## config.mk

```make
export PLATFORM = asap7
export DESIGN_NAME = multicycle_main_ctrl
export DESIGN_NICKNAME = d
export VERILOG_FILES = /design/src/rtl/main_ctrl_pkg.sv /design/src/rtl/main_ctrl_out_decode.sv /design/src/rtl/multicycle_main_ctrl.sv
export SDC_FILE = /design/constraint.sdc
export NUM_CORES = 1
export LEC_CHECK = 0
export ABC_AREA = 0
export BUFFER_PORTS_ARGS = -buffer_cell BUFx2_ASAP7_75t_R
export CORE_MARGIN = 1.5
export CORE_UTILIZATION = 32
export CORNER = TC
export DETAILED_ROUTE_END_ITERATION = 6
export MAX_ROUTING_LAYER = M5
export PLACE_DENSITY = 0.65
export SLEW_MARGIN = 20
export SYNTH_ARGS = -nofsm -noshare
export SYNTH_HDL_FRONTEND = slang
export SYNTH_HIERARCHICAL = 1
export SYNTH_MINIMUM_KEEP_SIZE = 0
export SYNTH_SLANG_ARGS = --single-unit
```

## constraint.sdc

```tcl
# times in ps, capacitances in fF
create_clock -name clk -period 290 [get_ports clk]
set_input_delay 58 -clock clk [delete_from_list [all_inputs] [get_ports clk]]
set_output_delay 58 -clock clk [all_outputs]
set_load 2 [all_outputs]
```

## src/rtl/main_ctrl_pkg.sv

```systemverilog
// ---------------------------------------------------------------------------
// main_ctrl_pkg
//   Shared definitions for the multicycle RV32I main control FSM:
//   - state_t      : FSM state encoding
//   - OPC_*        : RV32I major opcodes handled by the controller
//   - ALUOP_*      : alu_op encodings consumed by the ALU control decoder
//   - SRCA_* / SRCB_* / RES_* : datapath mux select encodings
//   - is_legal_opcode() : true for every opcode the FSM knows how to run
// ---------------------------------------------------------------------------
package main_ctrl_pkg;

    typedef enum logic [3:0] {
        S_FETCH    = 4'd0,
        S_DECODE   = 4'd1,
        S_MEM_ADDR = 4'd2,
        S_MEM_RD   = 4'd3,
        S_MEM_WB   = 4'd4,
        S_MEM_WR   = 4'd5,
        S_EXEC_R   = 4'd6,
        S_EXEC_I   = 4'd7,
        S_ALU_WB   = 4'd8,
        S_BRANCH   = 4'd9,
        S_JAL      = 4'd10,
        S_HALT     = 4'd11
    } state_t;

    // RV32I major opcodes (instr[6:0])
    localparam logic [6:0] OPC_R      = 7'b0110011;
    localparam logic [6:0] OPC_I      = 7'b0010011;
    localparam logic [6:0] OPC_LOAD   = 7'b0000011;
    localparam logic [6:0] OPC_STORE  = 7'b0100011;
    localparam logic [6:0] OPC_BRANCH = 7'b1100011;
    localparam logic [6:0] OPC_JAL    = 7'b1101111;

    // alu_op encodings
    localparam logic [1:0] ALUOP_ADD  = 2'b00;
    localparam logic [1:0] ALUOP_SUB  = 2'b01;
    localparam logic [1:0] ALUOP_FUNC = 2'b10;

    // ALU operand A select
    localparam logic [1:0] SRCA_PC    = 2'b00;
    localparam logic [1:0] SRCA_OLDPC = 2'b01;
    localparam logic [1:0] SRCA_RS1   = 2'b10;

    // ALU operand B select
    localparam logic [1:0] SRCB_RS2   = 2'b00;
    localparam logic [1:0] SRCB_IMM   = 2'b01;
    localparam logic [1:0] SRCB_FOUR  = 2'b10;

    // Result select
    localparam logic [1:0] RES_ALUOUT  = 2'b00;
    localparam logic [1:0] RES_MEMDATA = 2'b01;
    localparam logic [1:0] RES_ALU     = 2'b10;

    function automatic logic is_legal_opcode(input logic [6:0] opc);
        return (opc == OPC_R)     || (opc == OPC_I)      ||
               (opc == OPC_LOAD)  || (opc == OPC_STORE)  ||
               (opc == OPC_BRANCH)|| (opc == OPC_JAL);
    endfunction

endpackage

```

## src/rtl/main_ctrl_out_decode.sv

```systemverilog
// ---------------------------------------------------------------------------
// main_ctrl_out_decode
//   Purely combinational output decoder of the main control FSM. Maps the
//   current state to datapath control signals; only pc_write/ir_write (fetch)
//   and instr_done (store) additionally depend on mem_ready.
// Ports:
//   state        in   state_t  current FSM state
//   mem_ready    in   1        memory completes current access this cycle
//   decode_done  in   1        retire in S_DECODE (unknown opcode treated as NOP)
//   pc_write .. halted  out    raw control outputs (reset gating is done by the top)
// ---------------------------------------------------------------------------
module main_ctrl_out_decode
    import main_ctrl_pkg::*;
(
    input  state_t     state,
    input  logic       mem_ready,
    input  logic       decode_done,
    output logic       pc_write,
    output logic       ir_write,
    output logic       reg_write,
    output logic       mem_read,
    output logic       mem_write,
    output logic       adr_src,
    output logic [1:0] alu_src_a,
    output logic [1:0] alu_src_b,
    output logic [1:0] alu_op,
    output logic [1:0] result_src,
    output logic       branch,
    output logic       instr_done,
    output logic       halted
);

    always_comb begin
        pc_write   = 1'b0;
        ir_write   = 1'b0;
        reg_write  = 1'b0;
        mem_read   = 1'b0;
        mem_write  = 1'b0;
        adr_src    = 1'b0;
        alu_src_a  = SRCA_PC;
        alu_src_b  = SRCB_RS2;
        alu_op     = ALUOP_ADD;
        result_src = RES_ALUOUT;
        branch     = 1'b0;
        instr_done = 1'b0;
        halted     = 1'b0;

        case (state)
            S_FETCH: begin
                // PC+4 is computed and written straight back while the
                // instruction word is latched; both loads wait for memory.
                mem_read   = 1'b1;
                adr_src    = 1'b0;
                alu_src_a  = SRCA_PC;
                alu_src_b  = SRCB_FOUR;
                alu_op     = ALUOP_ADD;
                result_src = RES_ALU;
                ir_write   = mem_ready;
                pc_write   = mem_ready;
            end
            S_DECODE: begin
                // Precompute the branch/jump target old PC + imm.
                alu_src_a  = SRCA_OLDPC;
                alu_src_b  = SRCB_IMM;
                alu_op     = ALUOP_ADD;
                instr_done = decode_done;
            end
            S_EXEC_R: begin
                alu_src_a = SRCA_RS1;
                alu_src_b = SRCB_RS2;
                alu_op    = ALUOP_FUNC;
            end
            S_EXEC_I: begin
                alu_src_a = SRCA_RS1;
                alu_src_b = SRCB_IMM;
                alu_op    = ALUOP_FUNC;
            end
            S_MEM_ADDR: begin
                alu_src_a = SRCA_RS1;
                alu_src_b = SRCB_IMM;
                alu_op    = ALUOP_ADD;
            end
            S_MEM_RD: begin
                mem_read = 1'b1;
                adr_src  = 1'b1;
            end
            S_MEM_WB: begin
                reg_write  = 1'b1;
                result_src = RES_MEMDATA;
                instr_done = 1'b1;
            end
            S_MEM_WR: begin
                mem_write  = 1'b1;
                adr_src    = 1'b1;
                instr_done = mem_ready;
            end
            S_ALU_WB: begin
                reg_write  = 1'b1;
                result_src = RES_ALUOUT;
                instr_done = 1'b1;
            end
            S_BRANCH: begin
                // rs1 - rs2 drives zero; PC loads the target held in ALU out.
                alu_src_a  = SRCA_RS1;
                alu_src_b  = SRCB_RS2;
                alu_op     = ALUOP_SUB;
                branch     = 1'b1;
                result_src = RES_ALUOUT;
                instr_done = 1'b1;
            end
            S_JAL: begin
                // PC takes the target from ALU out while old PC + 4 is
                // computed for the link write in S_ALU_WB.
                alu_src_a  = SRCA_OLDPC;
                alu_src_b  = SRCB_FOUR;
                alu_op     = ALUOP_ADD;
                pc_write   = 1'b1;
                result_src = RES_ALUOUT;
            end
            S_HALT: begin
                halted = 1'b1;
            end
            default: ;
        endcase
    end

endmodule

```

## src/rtl/multicycle_main_ctrl.sv

```systemverilog
// ---------------------------------------------------------------------------
// multicycle_main_ctrl
//   Multicycle RV32I main control FSM. Sequences fetch / decode / execute /
//   memory / writeback per instruction and handshakes with memory through
//   mem_ready. Produces alu_op for the ALU control decoder plus all datapath
//   mux selects and write enables.
//
// Parameters:
//   WAIT_LIMIT  max consecutive mem_ready=0 cycles tolerated in a memory
//               state before halting with mem_timeout; 0 = wait forever
// Configuration macro:
//   ILLEGAL_TRAP_EN  defined   : unknown opcode halts the FSM
//                    undefined : unknown opcode retires as a NOP in S_DECODE
// Ports:
//   clk, rst_n (sync, active-low)   opcode[6:0]  mem_ready
//   pc_write ir_write reg_write mem_read mem_write adr_src
//   alu_src_a[1:0] alu_src_b[1:0] alu_op[1:0] result_src[1:0] branch
//   instr_done (retire pulse)  halted  mem_timeout (sticky)
// ---------------------------------------------------------------------------
module multicycle_main_ctrl
    import main_ctrl_pkg::*;
#(
    parameter int WAIT_LIMIT = 16
) (
    input  logic       clk,
    input  logic       rst_n,
    input  logic [6:0] opcode,
    input  logic       mem_ready,
    output logic       pc_write,
    output logic       ir_write,
    output logic       reg_write,
    output logic       mem_read,
    output logic       mem_write,
    output logic       adr_src,
    output logic [1:0] alu_src_a,
    output logic [1:0] alu_src_b,
    output logic [1:0] alu_op,
    output logic [1:0] result_src,
    output logic       branch,
    output logic       instr_done,
    output logic       halted,
    output logic       mem_timeout
);

    // Counter only has to reach WAIT_LIMIT-1; with WAIT_LIMIT=0 it just wraps.
    localparam int CNT_W = (WAIT_LIMIT > 1) ? $clog2(WAIT_LIMIT) : 1;

    state_t             state_q;
    state_t             state_d;
    logic [CNT_W-1:0]   wait_cnt_q;
    logic [CNT_W-1:0]   wait_cnt_d;
    logic               mem_timeout_q;
    logic               in_mem_wait;
    logic               limit_hit;
    logic               decode_done;

    logic       raw_pc_write;
    logic       raw_ir_write;
    logic       raw_reg_write;
    logic       raw_mem_read;
    logic       raw_mem_write;
    logic       raw_adr_src;
    logic [1:0] raw_alu_src_a;
    logic [1:0] raw_alu_src_b;
    logic [1:0] raw_alu_op;
    logic [1:0] raw_result_src;
    logic       raw_branch;
    logic       raw_instr_done;
    logic       raw_halted;

    assign in_mem_wait = (state_q == S_FETCH) || (state_q == S_MEM_RD) ||
                         (state_q == S_MEM_WR);

    // A completing access in the limit cycle wins over the timeout because
    // limit_hit requires mem_ready=0.
    assign limit_hit = (WAIT_LIMIT > 0) && in_mem_wait && !mem_ready &&
                       (wait_cnt_q == CNT_W'(WAIT_LIMIT - 1));

`ifdef ILLEGAL_TRAP_EN
    assign decode_done = 1'b0;
`else
    assign decode_done = !is_legal_opcode(opcode);
`endif

    // State register
    always_ff @(posedge clk) begin
        if (!rst_n) begin
            state_q       <= S_FETCH;
            wait_cnt_q    <= '0;
            mem_timeout_q <= 1'b0;
        end else begin
            state_q    <= state_d;
            wait_cnt_q <= wait_cnt_d;
            if (limit_hit) begin
                mem_timeout_q <= 1'b1;
            end
        end
    end

    // Next-state logic
    always_comb begin
        state_d = state_q;
        case (state_q)
            S_FETCH: begin
                if (limit_hit)      state_d = S_HALT;
                else if (mem_ready) state_d = S_DECODE;
            end
            S_DECODE: begin
                case (opcode)
                    OPC_R:               state_d = S_EXEC_R;
                    OPC_I:               state_d = S_EXEC_I;
                    OPC_LOAD, OPC_STORE: state_d = S_MEM_ADDR;
                    OPC_BRANCH:          state_d = S_BRANCH;
                    OPC_JAL:             state_d = S_JAL;
`ifdef ILLEGAL_TRAP_EN
                    default:             state_d = S_HALT;
`else
                    default:             state_d = S_FETCH;
`endif
                endcase
            end
            S_EXEC_R:   state_d = S_ALU_WB;
            S_EXEC_I:   state_d = S_ALU_WB;
            S_MEM_ADDR: state_d = (opcode == OPC_STORE) ? S_MEM_WR : S_MEM_RD;
            S_MEM_RD: begin
                if (limit_hit)      state_d = S_HALT;
                else if (mem_ready) state_d = S_MEM_WB;
            end
            S_MEM_WB:   state_d = S_FETCH;
            S_MEM_WR: begin
                if (limit_hit)      state_d = S_HALT;
                else if (mem_ready) state_d = S_FETCH;
            end
            S_ALU_WB:   state_d = S_FETCH;
            S_BRANCH:   state_d = S_FETCH;
            S_JAL:      state_d = S_ALU_WB;
            S_HALT:     state_d = S_HALT;
            default:    state_d = S_FETCH;
        endcase
    end

    // Wait counter counts stalled cycles of the current memory state only;
    // any completion or state change restarts it.
    always_comb begin
        wait_cnt_d = '0;
        if (in_mem_wait && !mem_ready && (state_d == state_q)) begin
            wait_cnt_d = wait_cnt_q + CNT_W'(1);
        end
    end

    // Output decode
    main_ctrl_out_decode u_out_decode (
        .state       (state_q),
        .mem_ready   (mem_ready),
        .decode_done (decode_done),
        .pc_write    (raw_pc_write),
        .ir_write    (raw_ir_write),
        .reg_write   (raw_reg_write),
        .mem_read    (raw_mem_read),
        .mem_write   (raw_mem_write),
        .adr_src     (raw_adr_src),
        .alu_src_a   (raw_alu_src_a),
        .alu_src_b   (raw_alu_src_b),
        .alu_op      (raw_alu_op),
        .result_src  (raw_result_src),
        .branch      (raw_branch),
        .instr_done  (raw_instr_done),
        .halted      (raw_halted)
    );

    // Reset is asserted for the whole cycle: nothing may write while it is low.
    assign pc_write    = rst_n & raw_pc_write;
    assign ir_write    = rst_n & raw_ir_write;
    assign reg_write   = rst_n & raw_reg_write;
    assign mem_read    = rst_n & raw_mem_read;
    assign mem_write   = rst_n & raw_mem_write;
    assign adr_src     = rst_n & raw_adr_src;
    assign alu_src_a   = rst_n ? raw_alu_src_a  : 2'b00;
    assign alu_src_b   = rst_n ? raw_alu_src_b  : 2'b00;
    assign alu_op      = rst_n ? raw_alu_op     : 2'b00;
    assign result_src  = rst_n ? raw_result_src : 2'b00;
    assign branch      = rst_n & raw_branch;
    assign instr_done  = rst_n & raw_instr_done;
    assign halted      = rst_n & raw_halted;
    assign mem_timeout = rst_n & mem_timeout_q;

endmodule
```

==> flow_summary.json, run 1 <==
{
  "end_kind": "primary output",
  "final_area_um2": 20.32,
  "vias_per_cell": 5.714,
  "placedInstanceArea_um2": 18.33,
  "cts_hold_buf": 0,
  "critPathArrivalTime_ps": 237,
  "path_clk_slew_ps": 19,
  "p_sw_mw": 0.02812,
  "r2r_cells": 5,
  "finish.utilization": 0.4391,
  "wl_per_cell_um": 1.411,
  "cp-start-kind": "flip-flop",
  "fin_nets": 192,
  "io_pins": 28,
  "syn_area_um2": 15.29,
  "avgSynthCellArea_um2": 0.1100,
  "hold_depth": 3,
  "yosysTopAreaCell": "DFFHQNx1",
  "rsz0062_at_grt": "yes",
  "dp_slack_ps": -3.163,
  "ctsHtreeMaxLevel": 1,
  "track_usage": 0.05244,
  "grt_first_pass_wirelength_um": 530,
  "syn_to_final_growth_pct": 32.89,
  "max-vdd-ir-drop_mv": 1.106,
  "whs_ps": 65.13,
  "drt-total-wl_um": 326,
  "dp_hpwl_um": 239.3,
  "clk_latency_ps": 39,
  "setup_viol": 3,
  "p_int_mw": 0.06782,
  "fin_crit_sh": 1.016,
  "syn_inst": 139,
  "coreArea_um2": 46.29,
  "critPathMaxFanout": 7,
  "yosysWarnings": 33,
  "relSlewSlack": 0.7301,
  "setup_slack_ps": -4.653,
  "slew_violations": 0,
  "finClkSkew_ps": 2.460,
  "dr.pass1.iters": 2,
  "yosysSeqAreaShare": 0.1716,
  "grt_pass1_vias": 1220,
  "seq_power_share": 0.402,
  "cts_buffers": 3,
  "die_h_um": 9.913,
  "netlist_top_cells_count": "29 x AND2x2, 15 x AND3x1, 10 x INVx1",
  "timing.fmax_ghz": 3.394,
  "status": "finished with violations",
  "leakagePower_nw": 23.55,
  "async_flop_share": 0,
  "synth_seq_cells": 9,
  "cts_tree": "built",
  "yosysMostFrequentCell": "AND2x2",
  "die_x_um": 9.913,
  "grt-ovfl-total": 0,
  "std_cell_rows": 25,
  "yosys_most_used_dff": "DFFHQNx1",
  "violations": "negative setup slack",
  "grt_max_degree": 29,
  "drt_iter0_drc": 34,
  "hold_viol_final": 0,
  "io_buffers": 27,
  "vias": 1320,
  "holdCritPathClass": "in -> reg",
  "critical_path_class": "reg -> out",
  "netlist-cell-type-count": 31,
  "clk_path_buf_depth": 2,
  "combPwrFrac": 0.315,
  "ant_nets": 0,
  "synth_fp_nets": 149,
  "min_period_ps": 294.7,
  "cts_sinks": 9,
  "synth_top_area_frac": 0.1716,
  "power.density_mw_per_mm2": 4722,
  "p_clk_frac": 0.283,
  "critPathRequiredTime_ps": 232,
  "route.detailed.drc": 0,
  "worst_slew_pin_slew_ps": 86.35,
  "drv_cap": 0,
  "globalplace.congestion": 0.5227,
  "swShare": 0.2930,
  "dieArea_um2": 98.27,
  "cts_root_buf": "BUFx2",
  "layout-drive-gt1-share": 0.6188,
  "n_antenna_cell": 0,
  "start_util": 0.3304,
  "synth.area.top_cells": "DFFHQNx1 17%, AND2x2 17%, AND3x1 8.6%, AND4x2 6.1%, XOR2x2 4.2%"
}
repair_timing:
item / CTS / global route
setup endpoints to repair: 15 / 11
cloned: 1 / 1
gates resized for setup: 12 / 13
pin swaps: 1 / 8
setup buffers: 9 / 2
state kept, by name (all words and copies together), names as in the netlist:
register,count
wait_cnt_q,4
state_q,4
mem_timeout_q,1
critical path: stages, from the launching register on:
cell	delay, ps
DFFHQNx1	55
INVx1	13
BUFx6f	24
INVx8	10
AND4x2	38
AO21x2	18
AND2x2	19
BUFx3	18
kinds of logic after synthesis:
| family | count (synthesis) | synth area share |
|---|---|---|
| flip-flops | 9 | 0.1716 |
| AND/OR/NAND/NOR | 74 | 0.4509 |
| XOR/XNOR | 5 | 0.05338 |
| buffers and inverters | 25 | 0.1316 |
| AO/OA/AOI/OAI | 26 | 0.1926 |
layout make-up:
class | instances | area [um^2]
multi-input cells | 105 | 10.66
repair inverters | 2 | 0.08748
inverters | 14 | 0.8602
flip-flops and latches | 9 | 2.624
repair buffers | 47 | 4.345
fillers | 249 | 25.97
clock buffers | 4 | 0.2916
well taps | 50 | 1.458
worst paths after layout:
check	start	endpoint	slack, ps
worst min register to register	wait_cnt_q[3]$_SDFF_PN0_	wait_cnt_q[3]$_SDFF_PN0_	67
worst max-delay path	state_q[2]$_SDFF_PN0_	alu_src_a[1]	-5
worst min-delay path	opcode[4]	state_q[2]$_SDFF_PN0_	65
worst max register to register	state_q[1]$_SDFF_PN0_	state_q[3]$_SDFF_PN0_	62
per-stage QoR:
step | setup TNS (ps) | power (mW) | std cells
floorplan | 0 | 0.05948 | 139
global placement | -2.890 | 0.06728 | 214
detailed placement | -3.163 | 0.06725 | 214
CTS | -8.779 | 0.09508 | 228
global route | -72.04 | 0.09905 | 231
finish | -8.468 | 0.09596 | 231
power by group through the flow:
stage	logic [mW]	clock network, mW	registers [mW]
3_5_place_dp	0.0275	0	0.0397
2_1_floorplan	0.0197	0	0.0398
6_report	0.0302	0.0272	0.0386
4_1_cts	0.0293	0.0273	0.0385
3_3_place_gp	0.0276	0	0.0397
5_1_grt	0.0317	0.0288	0.0385
cell usage in the layout, fill, tap and decap left out, types with 2 or more instances in the layout:
| master | instances |
|---|---|
| AND2x2 | 29 |
| BUFx2 | 22 |
| BUFx3 | 20 |
| AND3x1 | 15 |
| INVx1 | 10 |
| DFFHQNx1 | 9 |
| AND4x2 | 8 |
| BUFx6f | 8 |
| NOR2x1 | 6 |
| AO21x1 | 6 |
| OA21x2 | 5 |
| NAND2x1 | 5 |
| AO32x1 | 4 |
| OA211x2 | 4 |
| XOR2x2 | 4 |
| INVx3 | 3 |
| AND4x1 | 3 |
| OAI21x1 | 3 |
| AND5x1 | 3 |
| AO21x2 | 2 |
layer usage:
metal / vias up / wire, um / global-route usage
M7: - / 0 / -
M6: 0 / 0 / -
M5: 0 / 16 / 0.01872
M4: 19 / 29 / 0.006984
M3: 71 / 150 / 0.07549
M2: 662 / 130 / 0.09472
M1: 568 / - / -
Note: power is estimated with default switching activity, not from simulation.
==> run 2, diff against run 1 <==
- CELL_PAD_IN_SITES_DETAIL_PLACEMENT: not set -> 1
- CELL_PAD_IN_SITES_GLOBAL_PLACEMENT: not set -> 1
- PLACE_DENSITY: 0.65 -> 0.78
==> flow_summary.json, run 2 (synthesis gave the netlist of run 1 again) <==
{
  "setup_slack_ps": -4.941,
  "dp_hpwl_um": 285.6,
  "dp_slack_ps": -5.026,
  "placedInstanceArea_um2": 18.44,
  "wl_per_cell_um": 1.736,
  "final_area_um2": 20.91,
  "hold_viol_final": 0,
  "path_clk_slew_ps": 18,
  "io_pins": 28,
  "cts_hold_buf": 0,
  "crit_chain": "INVx1 -> AND4x2 -> AO21x2 -> AND2x2 -> BUFx6f",
  "critPathArrivalTime_ps": 237,
  "combPwrFrac": 0.336,
  "relSlewSlack": 0.7248,
  "finClkSkew_ps": 2.010,
  "p_clk_frac": 0.273,
  "timing.fmax_ghz": 3.391,
  "syn_to_final_growth_pct": 36.71,
  "p_int_mw": 0.06948,
  "ctsHtreeMaxLevel": 1,
  "critPathBufInv": 2,
  "final_common_cell": "AND2x2",
  "layout-drive-gt1-share": 0.6432,
  "start_util": 0.3304,
  "cts_tree": "built",
  "std_cell_rows": 25,
  "min_period_ps": 294.9,
  "grt_max_degree": 29,
  "route.m4.wl_um": 26,
  "critPathRequiredTime_ps": 232,
  "hold_depth": 3,
  "leakagePower_nw": 24.69,
  "worst_slew_pin_slew_ps": 88.08,
  "critPathMaxFanout": 5,
  "wl_m3_um": 221,
  "dr.pass1.iters": 2,
  "cts_buffers": 3,
  "grt-ovfl-total": 0,
  "crit_slowest_cell": "DFFHQNx1",
  "drt-total-wl_um": 408,
  "power.density_mw_per_mm2": 4722,
  "end_kind": "primary output",
  "multi_input_area_um2": 10.77,
  "slowest_delay_ps": 66,
  "max-vdd-ir-drop_mv": 0.9531,
  "ant_nets": 0,
  "critical_path_class": "reg -> out",
  "n_fill_cell": 348,
  "largestRegisters": "state_q (4), wait_cnt_q (4), mem_timeout_q (1)",
  "dieArea_um2": 98.27,
  "seqCellArea_um2": 2.624,
  "path_delay_family": "flip-flops",
  "wl_m2_um": 149,
  "swShare": 0.2959,
  "drv_cap": 0,
  "coreArea_um2": 46.29,
  "die_h_um": 9.913,
  "fin_crit_sh": 1.017,
  "cts_root_buf": "BUFx2",
  "setup_viol": 4,
  "fin_nets": 196,
  "holdCritPathClass": "in -> reg",
  "cp-start-kind": "flip-flop",
  "die_x_um": 9.913,
  "drt_iter0_drc": 22,
  "clk_latency_ps": 39,
  "p_sw_mw": 0.02921,
  "n_antenna_cell": 0,
  "slew_violations": 0,
  "rsz0062_at_grt": "yes",
  "route.detailed.drc": 0,
  "cp.depth": 5,
  "vias": 1414,
  "vias_per_cell": 6.017,
  "r2r_cells": 6,
  "violations": "negative setup slack",
  "final_cell_mix": "29 x AND2x2, 23 x BUFx3, 22 x BUFx2, 15 x AND3x1, 10 x BUFx6f",
  "grt_first_pass_wirelength_um": 653,
  "clk_path_buf_depth": 2,
  "seq_power_share": 0.391,
  "status": "finished with violations",
  "track_usage": 0.06534,
  "globalplace.congestion": 0.5310,
  "grt_pass1_vias": 1388,
  "cts_sinks": 9,
  "io_buffers": 27
}
## run 2: cell types whose count changed in the layout (fill, tap and decap cells not counted), sizes merged
cell | before | now
BUF | 51 | 55
## run 2: power groups by stage
stage                     Combinational (mW)  Sequential [mW]  Clock (mW)
after floorplan                       0.0197           0.0398           0
after global placement                0.0274           0.0397           0
after detailed placement              0.0281           0.0397           0
after CTS                             0.0316           0.0385      0.0271
after global routing                  0.0346           0.0385      0.0291
final                                 0.0332           0.0386      0.0270
## run 2: per-stage QoR
step	instances	setup TNS (ps)	power (mW)	hold WS, ps	utilization
2_1_floorplan	139	0	0.05948	65.28	-
3_3_place_gp	216	-1.648	0.06706	66.31	0.3984
3_5_place_dp	216	-5.026	0.06780	67.35	0.3984
4_1_cts	232	-5.108	0.09716	67.04	0.4391
5_1_grt	235	-67.85	0.1023	68.00	0.4517
6_report	235	-15.75	0.09872	67.16	0.4517
## run 2: per-layer routing
layer,GRT usage,share of wire,vias to the layer above
M3,0.1105,0.54,68
M7,-,0,-
M1,-,-,576
M2,0.1027,0.37,753
M4,0.01233,0.064,17
M5,0.01532,0.027,0
M6,-,0,0
## run 2: repair_timing
action	CTS	global route
pin swaps	3	2
setup buffers	11	2
gates cloned	1	1
resized for setup	18	11
endpoints found under the setup margin	17	14
## run 2: area by class of cell
cell class / instances / share of cell area
multi-input combinational: 105 / 0.5153
timing repair buffer: 51 / 0.2287
sequential: 9 / 0.1255
tap: 50 / 0.06974
inverter: 14 / 0.04254
clock buffer: 4 / 0.01395
timing repair inverter: 2 / 0.004184
## run 2: path summary, 6_finish.rpt
path | startpoint | end | slack, ps
max | state_q[0]$_SDFF_PN0_ | alu_src_a[1] | -5
min | opcode[4] | state_q[2]$_SDFF_PN0_ | 67
max reg2reg | state_q[1]$_SDFF_PN0_ | state_q[3]$_SDFF_PN0_ | 47
min reg2reg | mem_timeout_q$_SDFFE_PN0P_ | mem_timeout_q$_SDFFE_PN0P_ | 67
## run 2: worst min-delay path, cell delays in order
cell	delay [ps]
BUFx2	18
AO21x1	21
AO32x1	23
==> run 3, diff against run 2 <==
- PLACE_DENSITY: 0.78 -> 0.79
- SYNTH_HIERARCHICAL: 1 -> not set
- SYNTH_MINIMUM_KEEP_SIZE: 0 -> not set
==> flow_summary.json, run 3 <==
{
  "dieArea_um2": 88.76,
  "rsz0062_at_grt": "yes",
  "status": "finished with violations",
  "grt_busiest_layer": "M3",
  "wl_per_cell_um": 1.900,
  "finish.utilization": 0.4720,
  "vias": 1308,
  "cts_buffers": 3,
  "critPathArrivalTime_ps": 246,
  "cp-start-kind": "flip-flop",
  "async_flop_share": 0,
  "syn_area_um2": 13.20,
  "grt_pass1_vias": 1291,
  "vias_per_cell": 6.258,
  "hold_viol_final": 0,
  "stdcell_count": 209,
  "finClkSkew_ps": 2.434,
  "reg2reg_setup_slack_ps": 36,
  "synth_top_area_frac": 0.1989,
  "fin_nets": 174,
  "die_h_um": 9.421,
  "die_x_um": 9.421,
  "crit_chain": "OR2x2 -> AO21x1 -> AO33x2 -> OA21x2 -> BUFx6f",
  "yosysWarnings": 1,
  "final_common_cell": "BUFx2",
  "io_pins": 28,
  "largestRegisters": "state_q (4), wait_cnt_q (4), mem_timeout_q (1)",
  "leakagePower_nw": 20.22,
  "holdCritPathClass": "in -> reg",
  "dp.cells": 194,
  "globalplace.congestion": 0.5246,
  "clk_path_buf_depth": 2,
  "slew_violations": 0,
  "yosysMostFrequentCell": "AND3x1",
  "m3_usage": 0.1185,
  "yosysTopAreaCell": "DFFHQNx1",
  "ctsHtreeMaxLevel": 1,
  "drv_cap": 0,
  "drt-total-wl_um": 397,
  "power.density_mw_per_mm2": 5228,
  "whs_ps": 55.04,
  "grt_first_pass_wirelength_um": 592,
  "setup_viol": 5,
  "synth_fp_nets": 126,
  "netlist-cell-type-count": 32,
  "coreArea_um2": 39.57,
  "crit_slowest_cell": "DFFHQNx2",
  "grt_use_m4": 0.02313,
  "io_buffers": 27,
  "ant_nets": 0,
  "final_cell_mix": "28 x BUFx2, 24 x BUFx3, 14 x AND3x1, 9 x AND4x1, 8 x INVx1",
  "critPathMaxFanout": 5,
  "start_util": 0.3335,
  "syn_to_final_growth_pct": 41.55,
  "relSlewSlack": 0.8377,
  "max-vdd-ir-drop_mv": 1.234,
  "clk_latency_ps": 39,
  "setup_slack_ps": -13.66,
  "end_kind": "primary output",
  "fin_crit_sh": 1.047,
  "min_period_ps": 303.7,
  "path_clk_slew_ps": 18,
  "worst_slew_pin_slew_ps": 51.93,
  "p_total_mw": 0.09765,
  "dp_slack_ps": 3.937,
  "timing.fmax_ghz": 3.293,
  "drt_iter0_drc": 19,
  "netlist_top_cells_count": "14 x AND3x1, 10 x INVx1, 9 x AND4x1, 9 x DFFHQNx1",
  "critical_path_class": "reg -> out",
  "use_m2": 0.09773,
  "violations": "negative setup slack",
  "n_antenna_cell": 0,
  "critPathRequiredTime_ps": 232,
  "synth_seq_cells": 9,
  "grt-ovfl-total": 0,
  "syn_inst": 116,
  "cts_root_buf": "BUFx2",
  "dr.pass1.iters": 2,
  "std_cell_rows": 23,
  "avgSynthCellArea_um2": 0.1138,
  "route.detailed.drc": 0,
  "yosysSeqAreaShare": 0.1989,
  "track_usage": 0.06755,
  "cts_sinks": 9,
  "layout-drive-gt1-share": 0.5644,
  "dp_hpwl_um": 297.7,
  "yosys_most_used_dff": "DFFHQNx1",
  "grt_max_degree": 17,
  "slowest_delay_ps": 72,
  "synth.area.top_cells": "DFFHQNx1 20%, AND3x1 9.3%, AND4x1 7.0%, AND2x2 4.6%, OA21x2 4.6%",
  "cts_tree": "built"
}
-- run 3: cell types whose count changed in the layout (fill, tap and decap cells not counted), sizes merged, moves of 2 or more --
cell and change:
AND2 -20, AO21 -2, AO32 -3, INV -6, OA211 -2, OR2 +3, OR3 +5
-- run 3: power by group --
| group | leakage [nW] | switching [mW] | internal, mW |
|---|---|---|---|
| sequential | 2.14 | 0.00113 | 0.0378 |
| combinational | 17.8 | 0.0149 | 0.0170 |
| clock | 0.273 | 0.0129 | 0.0139 |
-- run 3: layout make-up --
| type | instances | area (um^2) |
|---|---|---|
| inverter | 10 | 0.4666 |
| sequential | 9 | 2.668 |
| timing repair buffer | 52 | 4.432 |
| multi-input combinational | 88 | 9.477 |
| clock buffer | 4 | 0.2916 |
| tap | 46 | 1.341 |
| fill | 287 | 20.89 |
-- run 3: metrics by stage --
step	setup TNS [ps]	instance area (um^2)
final	-36.64	18.68
after CTS	-61.42	17.95
after floorplan	0	13.19
after global placement	0	16.90
after detailed placement	0	16.90
after global routing	-79.04	18.68
-- run 3: cells by family after synthesis --
group	synth area share
flops	0.1989
buf+inv	0.09613
simple gates	0.4155
xor+xnor	0.06188
compound gates	0.2276
-- run 3: worst max-delay path, delay by kind of cell, from the launching register on --
| kind | cells | cell delay [ps] |
|---|---|---|
| AOI/OAI and AO/OA | 3 | 87 |
| buffers and inverters | 1 | 18 |
| DFF | 1 | 71 |
| and+or+nand+nor | 1 | 30 |
-- run 3: repair_timing --
item	CTS	global route
hold buffers	0	0
pin swaps	6	4
gates cloned	1	0
endpoints found under the setup margin	11	10
setup buffers	5	5
resized for setup	8	7
hold endpoints to repair	0	0
-- run 3: final timing paths --
| check | to | startpoint | cells past startpoint |
|---|---|---|---|
| worst min-delay path | state_q[2]$_SDFF_PN0_ | opcode[6] | 3 |
| worst max register to register | state_q[3]$_SDFF_PN0_ | state_q[1]$_SDFF_PN0_ | 6 |
| worst max-delay path | instr_done | state_q[0]$_SDFF_PN0_ | 5 |
| worst min register to register | wait_cnt_q[0]$_SDFF_PN0_ | wait_cnt_q[0]$_SDFF_PN0_ | 1 |
-- run 3: metal layers --
layer / routed length, um / vias up / share of wire
M4: 32 / 21 / 0.081
M1: - / 513 / -
M6: 0 / 0 / 0
M3: 215 / 61 / 0.54
M5: 10 / 0 / 0.025
M7: 0 / - / 0
M2: 139 / 713 / 0.35
